## src/rtl/vlan_act_cls_pkg.sv

```systemverilog
// Shared constants for the VLAN action pipe: op codes, packet-type codes, ethertypes
// and the op-legality rule applied on the SOP beat.
package vlan_act_cls_pkg;

  localparam int OP_W = 2;
  localparam int PT_W = 4;

  localparam logic [OP_W-1:0] VLAN_OP_NOP    = 2'b00;
  localparam logic [OP_W-1:0] VLAN_OP_INSERT = 2'b01;
  localparam logic [OP_W-1:0] VLAN_OP_MODIFY = 2'b11;
  localparam logic [OP_W-1:0] VLAN_OP_REMOVE = 2'b10;

  localparam logic [PT_W-1:0] PT_OTHER = 4'd0;
  localparam logic [PT_W-1:0] PT_IPV4  = 4'd1;
  localparam logic [PT_W-1:0] PT_VLV4  = 4'd2;
  localparam logic [PT_W-1:0] PT_IPV6  = 4'd3;
  localparam logic [PT_W-1:0] PT_VLV6  = 4'd4;

  localparam logic [15:0] ET_IPV4 = 16'h0800;
  localparam logic [15:0] ET_IPV6 = 16'h86DD;
  localparam logic [15:0] ET_VLAN = 16'h8100;

  typedef enum logic {
    ST_IDLE   = 1'b0,
    ST_IN_PKT = 1'b1
  } frame_state_e;

  // Untagged frames may only gain a tag; tagged frames may only have theirs edited or stripped.
  function automatic logic [OP_W-1:0] legal_op(input logic [OP_W-1:0] op, input logic [PT_W-1:0] pt);
    logic [OP_W-1:0] res;
    case (pt)
      PT_IPV4, PT_IPV6: res = (op == VLAN_OP_INSERT) ? op : VLAN_OP_NOP;
      PT_VLV4, PT_VLV6: res = (op == VLAN_OP_INSERT) ? VLAN_OP_NOP : op;
      default:          res = VLAN_OP_NOP;
    endcase
    return res;
  endfunction

endpackage

```

## src/rtl/vlan_act_cls_pkt_type_dec.sv

```systemverilog
// Combinational ethertype classifier: outer ethertype (et0) and the ethertype
// following a single 802.1Q tag (et1) map to a packet-type code.
module pkt_type_dec
  import vlan_act_cls_pkg::*;
(
  input  logic [15:0]     et0,
  input  logic [15:0]     et1,
  output logic [PT_W-1:0] pkt_type
);

  // Ethertype decode
  always_comb begin
    pkt_type = PT_OTHER;
    if (et0 == ET_IPV4) begin
      pkt_type = PT_IPV4;
    end else if (et0 == ET_IPV6) begin
      pkt_type = PT_IPV6;
    end else if (et0 == ET_VLAN && et1 == ET_IPV4) begin
      pkt_type = PT_VLV4;
    end else if (et0 == ET_VLAN && et1 == ET_IPV6) begin
      pkt_type = PT_VLV6;
    end else begin
      pkt_type = PT_OTHER;
    end
  end

endmodule

```

## src/rtl/vlan_act_cls.sv

```systemverilog
// Classifies each packet on its SOP beat, joins it with the lookup's action word and
// emits the stream through one register slice with beat-aligned VLAN sideband.
module vlan_act_cls
  import vlan_act_cls_pkg::*;
#(
  parameter int DATA_WIDTH    = 512,
  parameter int EMPTY_WIDTH   = $clog2(DATA_WIDTH/8),
  parameter int CHANNEL_WIDTH = 6,
  parameter int ERROR_WIDTH   = 4,
  parameter int VLAN_OP_WIDTH = OP_W,
  parameter int VLAN_WIDTH    = 16,
  parameter int PT_WIDTH      = PT_W
) (
  input  logic                     clk,
  input  logic                     rst_n,
  input  logic                     act_valid,
  output logic                     act_ready,
  input  logic [VLAN_OP_WIDTH-1:0] act_vlan_op,
  input  logic [VLAN_WIDTH-1:0]    act_vlan_data,
  input  logic [DATA_WIDTH-1:0]    stream_in_data,
  input  logic [EMPTY_WIDTH-1:0]   stream_in_empty,
  input  logic                     stream_in_valid,
  input  logic                     stream_in_startofpacket,
  input  logic                     stream_in_endofpacket,
  input  logic [CHANNEL_WIDTH-1:0] stream_in_channel,
  input  logic [ERROR_WIDTH-1:0]   stream_in_error,
  output logic                     stream_in_ready,
  output logic [DATA_WIDTH-1:0]    stream_out_data,
  output logic [EMPTY_WIDTH-1:0]   stream_out_empty,
  output logic                     stream_out_valid,
  output logic                     stream_out_startofpacket,
  output logic                     stream_out_endofpacket,
  output logic [CHANNEL_WIDTH-1:0] stream_out_channel,
  output logic [ERROR_WIDTH-1:0]   stream_out_error,
  input  logic                     stream_out_ready,
  output logic [VLAN_OP_WIDTH-1:0] vlan_op,
  output logic [VLAN_WIDTH-1:0]    vlan_data,
  output logic [PT_WIDTH-1:0]      pkt_type,
  output logic [31:0]              stat_pkt_cnt,
  output logic [15:0]              stat_err_cnt
);

  frame_state_e             state_q, state_d;
  logic                     run_q;
  logic                     valid_q, valid_d, sop_q, sop_d, eop_q, eop_d;
  logic [DATA_WIDTH-1:0]    data_q, data_d;
  logic [EMPTY_WIDTH-1:0]   empty_q, empty_d;
  logic [CHANNEL_WIDTH-1:0] chan_q, chan_d;
  logic [ERROR_WIDTH-1:0]   err_q, err_d;
  logic [VLAN_OP_WIDTH-1:0] op_q, op_d;
  logic [VLAN_WIDTH-1:0]    vdata_q, vdata_d, hold_vdata_q, hold_vdata_d;
  logic [PT_WIDTH-1:0]      pt_q, pt_d, hold_pt_q, hold_pt_d;
  logic [31:0]              pkt_cnt_q, pkt_cnt_d;
  logic [15:0]              err_cnt_q, err_cnt_d;

  logic            slot_free_s, in_ready_s, accept_s, orphan_s, fwd_s, resync_s;
  logic [PT_W-1:0] cls_pt_s;

  pkt_type_dec u_pkt_type_dec (
    .et0      (stream_in_data[DATA_WIDTH-97 -: 16]),
    .et1      (stream_in_data[DATA_WIDTH-129 -: 16]),
    .pkt_type (cls_pt_s)
  );

  // run_q keeps both ready outputs low while and right after reset is asserted
  assign slot_free_s     = !valid_q || stream_out_ready;
  assign in_ready_s      = run_q && slot_free_s && (!stream_in_startofpacket || act_valid);
  assign stream_in_ready = in_ready_s;
  assign act_ready       = run_q && stream_in_valid && stream_in_startofpacket && slot_free_s && act_valid;
  assign accept_s        = stream_in_valid && in_ready_s;
  assign orphan_s        = accept_s && !stream_in_startofpacket && (state_q == ST_IDLE);
  assign resync_s        = accept_s && stream_in_startofpacket && (state_q == ST_IN_PKT);
  assign fwd_s           = accept_s && !orphan_s;

  // Next-state for the output slice, frame tracker and statistics
  always_comb begin
    state_d      = state_q;
    valid_d      = valid_q && !stream_out_ready;
    sop_d        = sop_q;
    eop_d        = eop_q;
    data_d       = data_q;
    empty_d      = empty_q;
    chan_d       = chan_q;
    err_d        = err_q;
    op_d         = op_q;
    vdata_d      = vdata_q;
    pt_d         = pt_q;
    hold_vdata_d = hold_vdata_q;
    hold_pt_d    = hold_pt_q;
    pkt_cnt_d    = pkt_cnt_q;
    err_cnt_d    = err_cnt_q;

    if (fwd_s) begin
      valid_d = 1'b1;
      sop_d   = stream_in_startofpacket;
      eop_d   = stream_in_endofpacket;
      data_d  = stream_in_data;
      empty_d = stream_in_empty;
      chan_d  = stream_in_channel;
      err_d   = stream_in_error;
      if (stream_in_startofpacket) begin
        op_d         = legal_op(act_vlan_op, cls_pt_s);
        vdata_d      = act_vlan_data;
        pt_d         = cls_pt_s;
        hold_vdata_d = act_vlan_data;
        hold_pt_d    = cls_pt_s;
        pkt_cnt_d    = pkt_cnt_q + 32'd1;
        state_d      = stream_in_endofpacket ? ST_IDLE : ST_IN_PKT;
      end else begin
        op_d    = VLAN_OP_NOP;
        vdata_d = hold_vdata_q;
        pt_d    = hold_pt_q;
        state_d = stream_in_endofpacket ? ST_IDLE : ST_IN_PKT;
      end
    end else begin
      state_d = state_q;
    end

    if ((orphan_s || resync_s) && (err_cnt_q != 16'hFFFF)) begin
      err_cnt_d = err_cnt_q + 16'd1;
    end else begin
      err_cnt_d = err_cnt_q;
    end
  end

  // State registers
  always_ff @(posedge clk or negedge rst_n) begin
    if (!rst_n) begin
      state_q      <= ST_IDLE;
      run_q        <= 1'b0;
      valid_q      <= 1'b0;
      sop_q        <= 1'b0;
      eop_q        <= 1'b0;
      data_q       <= '0;
      empty_q      <= '0;
      chan_q       <= '0;
      err_q        <= '0;
      op_q         <= '0;
      vdata_q      <= '0;
      pt_q         <= '0;
      hold_vdata_q <= '0;
      hold_pt_q    <= '0;
      pkt_cnt_q    <= 32'd0;
      err_cnt_q    <= 16'd0;
    end else begin
      state_q      <= state_d;
      run_q        <= 1'b1;
      valid_q      <= valid_d;
      sop_q        <= sop_d;
      eop_q        <= eop_d;
      data_q       <= data_d;
      empty_q      <= empty_d;
      chan_q       <= chan_d;
      err_q        <= err_d;
      op_q         <= op_d;
      vdata_q      <= vdata_d;
      pt_q         <= pt_d;
      hold_vdata_q <= hold_vdata_d;
      hold_pt_q    <= hold_pt_d;
      pkt_cnt_q    <= pkt_cnt_d;
      err_cnt_q    <= err_cnt_d;
    end
  end

  assign stream_out_data          = data_q;
  assign stream_out_empty         = empty_q;
  assign stream_out_valid         = valid_q;
  assign stream_out_startofpacket = sop_q;
  assign stream_out_endofpacket   = eop_q;
  assign stream_out_channel       = chan_q;
  assign stream_out_error         = err_q;
  assign vlan_op                  = op_q;
  assign vlan_data                = vdata_q;
  assign pkt_type                 = pt_q;
  assign stat_pkt_cnt             = pkt_cnt_q;
  assign stat_err_cnt             = err_cnt_q;

endmodule
```

## config.mk

```make
export PLATFORM = ihp-sg13g2
export DESIGN_NAME = vlan_act_cls
export DESIGN_NICKNAME = d
export VERILOG_FILES = /design/src/rtl/vlan_act_cls_pkg.sv /design/src/rtl/vlan_act_cls_pkt_type_dec.sv /design/src/rtl/vlan_act_cls.sv
export SDC_FILE = /design/constraint.sdc
export NUM_CORES = 1
export LEC_CHECK = 0
export ABC_CLOCK_PERIOD_IN_PS = 1650
export CAP_MARGIN = 20
export CELL_PAD_IN_SITES_DETAIL_PLACEMENT = 0
export CELL_PAD_IN_SITES_GLOBAL_PLACEMENT = 1
export CORE_MARGIN = 17
export CORE_UTILIZATION = 26
export CTS_CLUSTER_DIAMETER = 60
export DETAILED_ROUTE_END_ITERATION = 6
export DONT_BUFFER_PORTS = 1
export PLACE_DENSITY = 0.54
export SETUP_SLACK_MARGIN = 0.15
export SLEW_MARGIN = 10
export SYNTH_ARGS = -nofsm -noshare
export SYNTH_HDL_FRONTEND = slang
export SYNTH_SLANG_ARGS = --single-unit
export TNS_END_PERCENT = 20
```

## constraint.sdc

```tcl
create_clock -name clk -period 1.65 [get_ports clk]
set_input_delay 0.165 -clock clk [delete_from_list [all_inputs] [get_ports clk]]
set_output_delay 0.165 -clock clk [all_outputs]
set_load 0.02 [all_outputs]
```

==> Flow_metrics.wiki, run 1 <==
{| class="wikitable"
! Metric !! Value
|-
| Power density over cell area || 885 nW/µm²
|-
| Worst clock skew on the final layout || 17.0 ps
|-
| Hold path depth || 3
|-
| Status || finished with violations
|-
| WL/cell || 60.5 µm
|-
| Max capacitance violation total || 0
|-
| Leakage power || 7.08 µW
|-
| Critical path data required time || 1870 ps
|-
| F_max || 0.699 GHz
|-
| Total power of the final layout || 51700 µW
|-
| Failing checks || fanout limit
|-
| First-pass DRT Iterations || 5
|-
| Number of tap cells inserted || 0
|-
| Estimated wirelength of the detail-placed design || 110000 µm
|-
| Mapped Nets || 1987
|-
| Most frequent cells in the layout || sg13g2_dfrbpq_1, sg13g2_mux2_1, sg13g2_dlygate4sd3_1
|-
| Count of input and output buffers || 0
|-
| Fraction of layout instances using a drive strength above 1 || 8.37%
|-
| Type of element capturing the critical path || flop
|-
| Post-synthesis to final-layout area growth || 38.4%
|-
| Die Outline Area || 191000 µm²
|-
| Slew margin rel. || 85.9%
|-
| Seq cells post-synth || 602
|-
| Ratio of routed vias to standard cells || 6.92
|-
| Category of the most critical setup path || flop to flop
|-
| Critical Path Source Type || flop
|-
| Worst-Margin Slew || 353 ps
|-
| Die height || 437 µm
|-
| Global Route Usage Sum || 8.60%
|-
| Proportion of synthesized chip area in sequential cells || 69.8%
|-
| CTS Buf Count || 105
|-
| Worst hold slack after final layout || 54.7 ps
|-
| Setup repair after global routing missed its margin || yes
|-
| Cell area after layout || 58500 µm²
|-
| Class of the worst hold path || primary input to flop
|-
| Largest net degree at the start of global routing || 17
|-
| Clock H-tree levels || 4
|-
| CP Data Arrival Time || 1650 ps
|-
| Number of warnings reported in the yosys synthesis log || 1
|-
| Total length of routed wires || 139000 µm
|-
| Number of max-slew violations in the final report || 0
|-
| Number of top-level pins || 1156
|-
| Post-synthesis instance area || 42200 µm²
|-
| Number of cells traversed by the worst register-to-register path || 8
|-
| Clock latency reported for the late side of the worst-skew pair || 350 ps
|-
| Core Area || 161000 µm²
|-
| Overflow left after global routing || 0
|-
| Buffer type at the clock tree root || sg13g2_buf_16
|-
| Clock-pin slew reported for the worst setup and hold paths after clock tree synthesis || 20 ps
|-
| Total number of nets in the final design || 2809
|-
| Post-route DRC violation count || 0
|-
| Number of cell rows || 106
|-
| Filler cells || 9301
|-
| Max-fanout violation count || 1
|-
| Largest vdd supply drop || 0.0115 V
|-
| Commonest non-fill, non-tap cell in the layout || sg13g2_dfrbpq_1
|-
| Accumulated negative setup slack || 0 ps
|-
| Via count of the first global-routing pass || 15800
|-
| Clock net sink count || 602
|-
| Final hold vios || 0
|-
| Post-synthesis instance total || 1434
|-
| Minimum clock period || 1430 ps
|-
| Post-route fraction of the period consumed by the critical path || 86.7%
|-
| Initial antenna violation count || 16
|-
| Starting DRT DRC Count || 1120
|-
| Mean instance size in the synthesized netlist || 29.5 µm²
|-
| Distinct cells, synth || 29
|-
| Overall die width || 437 µm
|-
| First-pass GRT wire length || 174000 µm
|-
| Bufs on Longest Clock Path || 3
|-
| Starting density of the core || 26.2%
|-
| Dominant register cell in the synthesized netlist || sg13g2_dfrbpq_1
|-
| GP Congestion || 0.700
|-
| # setup viols final || 0
|-
| Area after detailed placement || 43700 µm²
|-
| Post-DRT Antenna Nets || 0
|-
| Final core utilization || 36.2%
|-
| TritonCTS clock tree || built
|-
| Highest fanout seen on the critical path || 8
|-
| Routed vias || 15900
|}
power breakdown:
part / internal [µW] / switching, µW
clock: 11000 / 4950
sequential: 25500 / 5740
combinational: 3040 / 1460
total: 39600 / 12200
flip-flops by register name, summed over array words and instances, names as in the netlist, 2 cells and up:
register            cells
stream_out_error        4
hold_vdata_q           16
stat_err_cnt           16
stream_out_data       512
stat_pkt_cnt           32
stream_out_empty        6
stream_out_channel      6
vlan_op                 2
hold_pt_q               3
cell families after synthesis:
group / synth area share, %
buf+inv: 1.49
flops: 69.8
mux: 23.7
compound gates: 0.365
other cells: 0.0344
xor+xnor: 1.37
simple gates: 3.27
per-stage QoR:
stage / std cells / setup slack, ps
global placement: 1598 / 139
floorplan: 1434 / 337
global route: 2295 / 123
CTS: 2096 / 202
finish: 2295 / 219
detailed placement: 1601 / -12.7
routing by layer:
layer | vias up | global-route usage (%) | wire, µm
Metal5 | - | 0 | 231
Metal3 | 374 | 13.9 | 62000
Metal1 | 7316 | - | -
Metal4 | 28 | 0.0740 | 2770
Metal2 | 8165 | 21.0 | 73800
worst max-delay path, stage by stage, from the launching register on:
cell	delay (ps)
sg13g2_dfrbpq_1	200
sg13g2_nand2b_1	110
sg13g2_nand3_1	110
sg13g2_buf_4	160
sg13g2_buf_2	150
sg13g2_buf_2	100
sg13g2_buf_2	120
sg13g2_buf_4	160
sg13g2_mux2_1	190
worst paths after layout:
path / from / to / slack (ps)
worst max-delay path: stream_out_valid$_DFF_PN0_ / stream_out_data[165]$_DFFE_PN0P_ / 220
worst min-delay path: act_vlan_op[1] / vlan_op[0]$_DFFE_PN0P_ / 50
worst max register to register: stream_out_valid$_DFF_PN0_ / stream_out_data[165]$_DFFE_PN0P_ / 220
worst min register to register: state_q$_DFFE_PN0P_ / state_q$_DFFE_PN0P_ / 310
max in group asynchronous: rst_n / stream_out_data[210]$_DFFE_PN0P_ / 530
min in group asynchronous: rst_n / stream_out_data[302]$_DFFE_PN0P_ / 240
layout make-up:
cell class | count | area, µm² | area share [%]
tie | 2 | 14.5 | 0.0248
timing repair buffer | 790 | 11000 | 18.8
clock inverter | 16 | 123 | 0.211
antenna | 1 | 5.44 | 0.00931
inverter | 7 | 38.1 | 0.0652
multi-input combinational | 748 | 12100 | 20.7
sequential | 602 | 29500 | 50.5
clock buffer | 129 | 5680 | 9.71
repair_timing:
action                                  CTS  global route
resized for setup                         3             3
setup buffers                             0             1
pin swaps                                 0             1
hold buffers                            350           197
endpoints found under the setup margin    8            29
hold endpoints to repair                553           199
synthesized netlist by cell type, drive strengths merged (3+ instances only):
library cell  instances  area (µm²)
and4                  7         102
nand2                34         247
nor4                  8        98.0
nand2b                6        54.4
and3                  8         102
nor2                  9        65.3
xor2                  9         131
nor3                  5        45.4
nand4                24         261
o21ai                 7        63.5
buf                  75         590
or2                   3        27.2
or4                   6        87.1
xnor2                31         450
nand3                17         154
dfrbpq              602       29500
nor2b                 4        36.3
a21oi                 3        27.2
and2                 10        90.7
a21o                  3        38.1
inv                   7        38.1
mux2                551       10000
(Power assumes the default switching activity.)
==> run 2: changes to the inputs <==
--- a/config.mk
+++ b/config.mk
@@ -14,6 +14,7 @@
 export CTS_CLUSTER_DIAMETER = 60
 export DETAILED_ROUTE_END_ITERATION = 6
 export DONT_BUFFER_PORTS = 1
+export GPL_TIMING_DRIVEN = 0
 export PLACE_DENSITY = 0.54
 export SETUP_SLACK_MARGIN = 0.15
 export SLEW_MARGIN = 10
==> run 2 against run 1 <==
Effect of this change:
- the run still ends with fanout limit unresolved
- cell area up 4.1%
- flip-flop and latch count unchanged
- clock power is essentially flat
- clock skew down 7.9 ps
- global-route usage rose by 0.24 points
- core utilization up 1.5 points
- first-iteration DRC count shrank 14%
- critical path depth shrank 1
- worst setup slack worse by 94 ps
- non-clock buffer count up 13
- critical endpoint is now stat_pkt_cnt[22]$_DFFE_PN0P_
- highest routed layer unchanged
==> Flow_metrics.wiki, run 2 (synthesis gave the netlist of run 1 again) <==
{| class="wikitable"
! Metric !! Value
|-
| Max-fanout violation count || 2 (+1)
|-
| First-pass GRT wire length || 177000 µm (+1.7%)
|-
| Number of cells traversed by the worst register-to-register path || 7 (-1)
|-
| Crit-path most repeated cell || sg13g2_nand4_1
|-
| Final WS setup || 125 ps (-93.7 ps)
|-
| Routed vias || 16200 (+1.9%)
|-
| Cell-internal power || 39600 µW (about the same)
|-
| Buffer type at the clock tree root || sg13g2_buf_16
|-
| Overall die width || 437 µm (unchanged)
|-
| Total power of the final layout || 51900 µW (+0.33%)
|-
| GP Congestion || 0.710 (+1.5%)
|-
| Sum of routed wire segments on Metal2 || 76200 µm (+3.3%)
|-
| Non-filler instance count after layout || 2328 (+1.4%)
|-
| Starting density of the core || 26.2% (unchanged)
|-
| Cell area after layout || 60900 µm² (+4.1%)
|-
| Number of cell rows || 106 (unchanged)
|-
| CTS Buf Count || 105 (unchanged)
|-
| Die Outline Area || 191000 µm² (unchanged)
|-
| Proportion of power drawn by combinational gates || 9.3% (+0.6 points)
|-
| Post-DRT Antenna Nets || 0 (unchanged)
|-
| Minimum setup slack after placement || -1060 ps (-1050 ps)
|-
| Post-route fraction of the period consumed by the critical path || 92.4% (+5.7 points)
|-
| Fraction of layout instances using a drive strength above 1 || 12.8% (+4.4 points)
|-
| Most frequent cells in the layout || sg13g2_dfrbpq_1, sg13g2_mux2_1, sg13g2_dlygate4sd3_1
|-
| Initial antenna violation count || 22 (+6)
|-
| Total number of nets in the final design || 2822 (+0.46%)
|-
| CP Data Arrival Time || 1750 ps (+100 ps)
|-
| Slew margin rel. || 84.4% (-1.5 points)
|-
| Sequential group share of total power || 60.4% (about the same)
|-
| Type of element capturing the critical path || flop
|-
| Sw Ratio || 23.7% (+0.19 points)
|-
| Switching Power || 12300 µW (+1.1%)
|-
| Core Area || 161000 µm² (unchanged)
|-
| Count of input and output buffers || 0 (unchanged)
|-
| Crit-path max cell delay || 330 ps (+130 ps)
|-
| Estimated wirelength of the detail-placed design || 109000 µm (-1.2%)
|-
| Commonest non-fill, non-tap cell in the layout || sg13g2_dfrbpq_1
|-
| Critical path data required time || 1870 ps (about the same)
|-
| Category of the most critical setup path || flop to flop
|-
| Critical path cell sequence || and2_1, nand4_1, nor4_1, buf_2, buf_4, nand4_1, xnor2_1
|-
| Worst-Margin Slew || 391 ps (+37.6 ps)
|-
| TritonCTS clock tree || built
|-
| Leakage power || 6.99 µW (-1.2%)
|-
| Number of cells after detailed placement || 1498 (-6.4%)
|-
| Number of top-level pins || 1156 (unchanged)
|-
| Top cell family by delay on the critical path || simple AND/OR/NAND/NOR gates
|-
| # setup viols final || 0 (unchanged)
|-
| Overflow left after global routing || 0 (unchanged)
|-
| WL/cell || 62.8 µm (+3.9%)
|-
| Worst Path Buf+Inv || 2 (-3)
|-
| Clock latency reported for the late side of the worst-skew pair || 350 ps (about the same)
|-
| Total number of cells along the worst setup path || 7 (-1)
|-
| Total length of routed wires || 146000 µm (+5.3%)
|-
| Post-route DRC violation count || 0 (unchanged)
|-
| Highest fanout seen on the critical path || 8 (unchanged)
|-
| Final core utilization || 37.7% (+1.5 points)
|-
| Bufs on Longest Clock Path || 3 (unchanged)
|-
| Via count of the first global-routing pass || 15600 (-1.4%)
|-
| Clock H-tree levels || 4 (unchanged)
|-
| End point of the critical path || stat_pkt_cnt[22]$_DFFE_PN0P_
|-
| Worst R2R Start || stat_pkt_cnt[6]$_DFFE_PN0P_
|-
| Ratio of routed vias to standard cells || 6.95 (+0.42%)
|-
| Sum of Metal4 wire segment lengths after detailed routing || 3720 µm (+34%)
|-
| Critical Path Source || stat_pkt_cnt[6]$_DFFE_PN0P_
|-
| Power density over cell area || 853 nW/µm² (-3.6%)
|-
| Starting DRT DRC Count || 963 (-14%)
|-
| Post-synthesis to final-layout area growth || 44.0%
|-
| Class of the worst hold path || primary input to flop
|-
| Final hold vios || 0 (unchanged)
|-
| Die height || 437 µm (unchanged)
|-
| Failing checks || fanout limit
|-
| Highest-delay cell along the critical path || sg13g2_dfrbpq_1
|-
| Critical Path Source Type || flop
|-
| Area after detailed placement || 42700 µm² (-2.2%)
|-
| Worst clock skew on the final layout || 9.05 ps (-7.93 ps)
|-
| Global Route Usage Sum || 8.84% (+0.24 points)
|-
| Reg2Reg Capture Point || stat_pkt_cnt[22]$_DFFE_PN0P_
|-
| Number of max-slew violations in the final report || 0 (unchanged)
|-
| Metal3 wire length || 66000 µm (+6.5%)
|-
| Clock-pin slew reported for the worst setup and hold paths after clock tree synthesis || 20 ps (about the same)
|-
| Clock net sink count || 602 (unchanged)
|-
| First-pass DRT Iterations || 4 (-1)
|-
| Status || finished with violations
|-
| Relative contribution of the clock network to total power || 30.3% (-0.6 points)
|-
| Largest vdd supply drop || 0.00979 V (-15%)
|-
| Largest net degree at the start of global routing || 276 (+259)
|-
| Max reg flops || 512 (unchanged)
|-
| Setup repair after global routing missed its margin || yes
|-
| F_max || 0.656 GHz (-6.1%)
|-
| Minimum clock period || 1520 ps (+93.7 ps)
|-
| Max capacitance violation total || 0 (unchanged)
|-
| Number of tap cells inserted || 0 (unchanged)
|-
| Slack of the worst reg-to-reg path || 130 ps (-90 ps)
|}
## run 2: cell types whose count changed in the layout (fill, tap and decap cells not counted), sizes merged
cell         previous run  this run
buf                   372       377
antennanp               1        15
dlygate4sd3           547       550
inv                    23        34
## run 2: stage by stage
step / setup TNS [ps] / hold slack, ps
6_report: 0 / 71.1
2_1_floorplan: 0 / 262
5_1_grt: -440 / -3.29
3_5_place_dp: -317900 / 290
3_3_place_gp: -127990 / 296
4_1_cts: 0 / -136
## run 2: per-layer routing
layer   vias to the layer above  track usage [%]  share of wire [%]
Metal5                        -                0               0.16
Metal2                     8353             21.3                 52
Metal1                     7359                -                  -
Metal4                       32            0.244                2.5
Metal3                      435             14.5                 45
## run 2: layout make-up
| type | count | area, µm² |
|---|---|---|
| antenna | 15 | 81.6 |
| buffer | 75 | 1450 |
| clock buffer | 124 | 5490 |
| clock inverter | 27 | 200 |
| fill | 9118 | 101000 |
| inverter | 7 | 50.8 |
| multi-input combinational | 748 | 12200 |
| sequential | 602 | 29500 |
| tie | 2 | 14.5 |
| timing repair buffer | 728 | 11900 |
## run 2: worst min-delay path by stage
stage / cells past startpoint / slack (ps) / startpoint / endpoint
floorplan: 0 / 260 / rst_n / hold_pt_q[0]$_DFFE_PN0P_
global placement: 1 / 300 / act_vlan_data[9] / hold_vdata_q[9]$_DFFE_PN0P_
detailed placement: 0 / 290 / rst_n / stream_out_data[383]$_DFFE_PN0P_
CTS: 1 / -140 / stream_in_data[340] / stream_out_data[340]$_DFFE_PN0P_
global route: 3 / -3 / stream_out_ready / stream_out_valid$_DFF_PN0_
finish: 4 / 70 / stream_in_data[373] / hold_pt_q[2]$_DFFE_PN0P_
## run 2: worst register-to-register path, stage delays in order (launching register included)
cell             delay (ps)
sg13g2_dfrbpq_1         330
sg13g2_and2_1           150
sg13g2_nand4_1          230
sg13g2_nor4_1           180
sg13g2_buf_2            130
sg13g2_buf_4            120
sg13g2_nand4_1          140
sg13g2_xnor2_1          120
## run 2: what timing repair did
item	in CTS	in global routing
hold buffers	333	218
pin swaps	6	4
hold endpoints to repair	606	285
endpoints found under the setup margin	674	627
setup buffers	13	9
gates resized for setup	173	141
## run 2: power groups by stage
stage               combinational [µW]  clock [µW]  sequential [µW]
finish                            4820       15700            31300
global route                      5170       16400            31700
CTS                               4080       15800            31400
detailed placement                3310           0            31400
global placement                  2950           0            31600
floorplan                         2650           0            29300
==> run 3: changes to the inputs <==
--- a/config.mk
+++ b/config.mk
@@ -9,13 +9,13 @@
 export CAP_MARGIN = 20
 export CELL_PAD_IN_SITES_DETAIL_PLACEMENT = 0
 export CELL_PAD_IN_SITES_GLOBAL_PLACEMENT = 1
-export CORE_MARGIN = 17
-export CORE_UTILIZATION = 26
+export CORE_AREA = 17 17 380 383
 export CTS_CLUSTER_DIAMETER = 60
 export DETAILED_ROUTE_END_ITERATION = 6
+export DIE_AREA = 0 0 397 400
 export DONT_BUFFER_PORTS = 1
 export GPL_TIMING_DRIVEN = 0
-export PLACE_DENSITY = 0.54
+export PLACE_DENSITY = 0.63
 export SETUP_SLACK_MARGIN = 0.15
 export SLEW_MARGIN = 10
 export SYNTH_ARGS = -nofsm -noshare
==> run 3 against run 2 <==
Effect of this change:
- the run still ends with fanout limit unresolved
- highest routed layer unchanged
- core utilization is 6.8 points higher
- clock-buffer cell count up 2
- global-route usage rose by 1.4 points
- first-iteration DRC count increased by 13%
- critical path depth shrank 2
- combinational power down 7.1%
- worst setup slack got worse by 9.1 ps
- maximum frequency fell by 0.59%
- largest cell class unchanged
- flip-flop and latch count is the same
==> Flow_metrics.wiki, run 3 (synthesis gave the netlist of run 1 again) <==
{| class="wikitable"
! Metric !! Value
|-
| Number of top-level pins || 1156 (unchanged)
|-
| Sum of Metal4 wire segment lengths after detailed routing || 3890 µm (+4.6%)
|-
| Initial antenna violation count || 3 (-86%)
|-
| Critical Path Source Type || flop
|-
| Max capacitance violation total || 0 (unchanged)
|-
| First-pass GRT wire length || 171000 µm (-3.0%)
|-
| Total length of routed wires || 137000 µm (-6.4%)
|-
| Sum of routed wire segments on Metal2 || 72000 µm (-5.6%)
|-
| Number of cell rows || 96 (-9.4%)
|-
| CP Data Arrival Time || 1750 ps (about the same)
|-
| Crit-path most repeated cell || sg13g2_nand4_1
|-
| First-pass DRT Iterations || 5 (+1)
|-
| Metal3 wire length || 60900 µm (-7.7%)
|-
| Commonest non-fill, non-tap cell in the layout || sg13g2_dfrbpq_1
|-
| Number of tap cells inserted || 0 (unchanged)
|-
| Largest net degree at the start of global routing || 603 (+120%)
|-
| Post-route fraction of the period consumed by the critical path || 93.0% (+0.55 points)
|-
| Worst hold slack after final layout || 84.8 ps (+13.7 ps)
|-
| Global Route Usage Sum || 10.2% (+1.4 points)
|-
| Leakage power || 5.25 µW (-25%)
|-
| Final hold vios || 0 (unchanged)
|-
| Total number of nets in the final design || 2715 (-3.8%)
|-
| GRT Metal2 Usage || 24.3% (+3.0 points)
|-
| Most frequent cells in the layout || sg13g2_dfrbpq_1, sg13g2_mux2_1, sg13g2_dlygate4sd3_1
|-
| Count of input and output buffers || 0 (unchanged)
|-
| Starting density of the core || 32.1% (+5.9 points)
|-
| Type of element capturing the critical path || flop
|-
| Overall die width || 397 µm (-9.2%)
|-
| WL/cell || 62.3 µm (-0.85%)
|-
| Clock H-tree levels || 4 (unchanged)
|-
| Clock-pin slew reported for the worst setup and hold paths after clock tree synthesis || 30 ps (about the same)
|-
| Critical path cell sequence || nand4_1, or4_1, nor4_2, nand4_1, xnor2_1
|-
| Clock net sink count || 602 (unchanged)
|-
| Filler cells || 6815 (-25%)
|-
| Estimated wirelength of the detail-placed design || 101000 µm (-7.5%)
|-
| Overflow left after global routing || 0 (unchanged)
|-
| Highest fanout seen on the critical path || 7 (-1)
|-
| Starting DRT DRC Count || 1090 (+13%)
|-
| GR Metal3 Demand/Resource || 16.7% (+2.2 points)
|-
| GR Metal4 Demand/Resource || 0.633% (+0.39 points)
|-
| Largest vdd supply drop || 0.0109 V (+11%)
|-
| Worst-Margin Slew || 692 ps (+301 ps)
|-
| GP Congestion || 0.730 (+2.8%)
|-
| Via count of the first global-routing pass || 15600 (-0.40%)
|-
| Number of max-slew violations in the final report || 0 (unchanged)
|-
| Worst clock skew on the final layout || 6.54 ps (-2.51 ps)
|-
| Buffer type at the clock tree root || sg13g2_buf_16
|-
| Power density over cell area || 882 nW/µm² (+3.5%)
|-
| Minimum clock period || 1530 ps (+9.12 ps)
|-
| Highest-delay cell along the critical path || sg13g2_nor4_2
|-
| Die height || 400 µm (-8.5%)
|-
| Class of the worst hold path || primary input to flop
|-
| Post-DRT Antenna Nets || 0 (unchanged)
|-
| Crit-path max cell delay || 340 ps (about the same)
|-
| Accumulated negative setup slack || 0 ps (unchanged)
|-
| Category of the most critical setup path || flop to flop
|-
| CTS Buf Count || 105 (unchanged)
|-
| Ratio of routed vias to standard cells || 7.15 (+2.9%)
|-
| Status || finished with violations
|-
| Failing checks || fanout limit
|-
| Post-synthesis to final-layout area growth || 38.6%
|-
| TritonCTS clock tree || built
|-
| Setup repair after global routing missed its margin || yes
|-
| Routed vias || 15700 (-2.8%)
|-
| Max-fanout violation count || 5 (+3)
|-
| Most Crowded Layer GR || Metal2
|-
| Clock latency reported for the late side of the worst-skew pair || 340 ps (about the same)
|-
| F_max || 0.652 GHz (-0.59%)
|-
| Die Outline Area || 159000 µm² (-17%)
|-
| Core Area || 132000 µm² (-19%)
|-
| Bufs on Longest Clock Path || 3 (unchanged)
|-
| Max reg flops || 512 (unchanged)
|-
| Critical path data required time || 1860 ps (about the same)
|-
| Slew margin rel. || 72.4% (-12 points)
|-
| # setup viols final || 0 (unchanged)
|-
| Post-route DRC violation count || 0 (unchanged)
|-
| Fraction of layout instances using a drive strength above 1 || 11.5% (-1.2 points)
|}
[run 3: cell count changes in the layout (fill, tap and decap cells not counted), moves of 3 or more]
cell,previous run,this run
sg13g2_antennanp,15,1
sg13g2_buf_1,121,50
sg13g2_buf_16,165,130
sg13g2_buf_4,27,30
sg13g2_buf_8,36,31
sg13g2_dfrbpq_1,590,586
sg13g2_dfrbpq_2,12,16
sg13g2_inv_1,16,12
sg13g2_inv_2,11,7
sg13g2_nand2_1,30,34
sg13g2_nand2_2,4,0
[run 3: area by class of cell]
| class | count | area (µm²) | area share (%) |
|---|---|---|---|
| multi-input combinational | 748 | 12100 | 20.7 |
| tie | 2 | 14.5 | 0.0248 |
| timing repair buffer | 621 | 10200 | 17.4 |
| sequential | 602 | 29500 | 50.4 |
| inverter | 7 | 38.1 | 0.0651 |
| buffer | 75 | 876 | 1.50 |
| antenna | 1 | 5.44 | 0.00930 |
| clock buffer | 126 | 5630 | 9.61 |
| clock inverter | 16 | 122 | 0.208 |
[run 3: path summary, 6_finish.rpt]
path | start | end | slack [ps] | depth (start not counted)
max reg2reg | stat_pkt_cnt[4]$_DFFE_PN0P_ | stat_pkt_cnt[28]$_DFFE_PN0P_ | 120 | 5
min in group asynchronous | rst_n | stream_out_data[425]$_DFFE_PN0P_ | 190 | 1
min | act_valid | stat_pkt_cnt[9]$_DFFE_PN0P_ | 80 | 4
max | stat_pkt_cnt[4]$_DFFE_PN0P_ | stat_pkt_cnt[28]$_DFFE_PN0P_ | 120 | 5
max in group asynchronous | rst_n | stream_out_data[502]$_DFFE_PN0P_ | 1020 | 1
min reg2reg | state_q$_DFFE_PN0P_ | state_q$_DFFE_PN0P_ | 300 | 2
[run 3: layer usage]
layer   share of wire [%]  up-vias
Metal1                  -     7095
Metal2                 53     8261
Metal3                 44      360
Metal4                2.8        9
Metal5              0.065        -
[run 3: critical path, delay by kind of cell, from the launching register on]
kind / cells / cell delay (ps)
flops: 1 / 250
xor+xnor: 1 / 120
simple gates: 4 / 1030
[run 3: power breakdown]
group,internal (µW),switching (µW)
combinational,3110,1380
clock,10900,4960
sequential,25500,5740
total,39600,12100
[run 3: per-stage QoR]
step                      utilization [%]  cells  instance area (µm²)  power (µW)  setup WS (ps)
after floorplan                         -   1434                42200       31900            337
after detailed placement             32.5   1495                42700       34400          -1110
after global routing                 44.5   2198                58500       52900          -7.33
after global placement               32.1   1434                42200       34400           -201
final                                44.5   2198                58500       51700            116
after CTS                            41.2   1969                54200       50900           90.6
[run 3: what timing repair did]
| action | 4_1_cts | 5_1_grt |
|---|---|---|
| hold buffers | 329 | 223 |
| endpoints found under the hold margin | 550 | 300 |
| cloned | 0 | 1 |
| pin swaps | 2 | 14 |
| setup endpoints to repair | 552 | 651 |
| setup buffers | 3 | 0 |
| resized for setup | 88 | 94 |
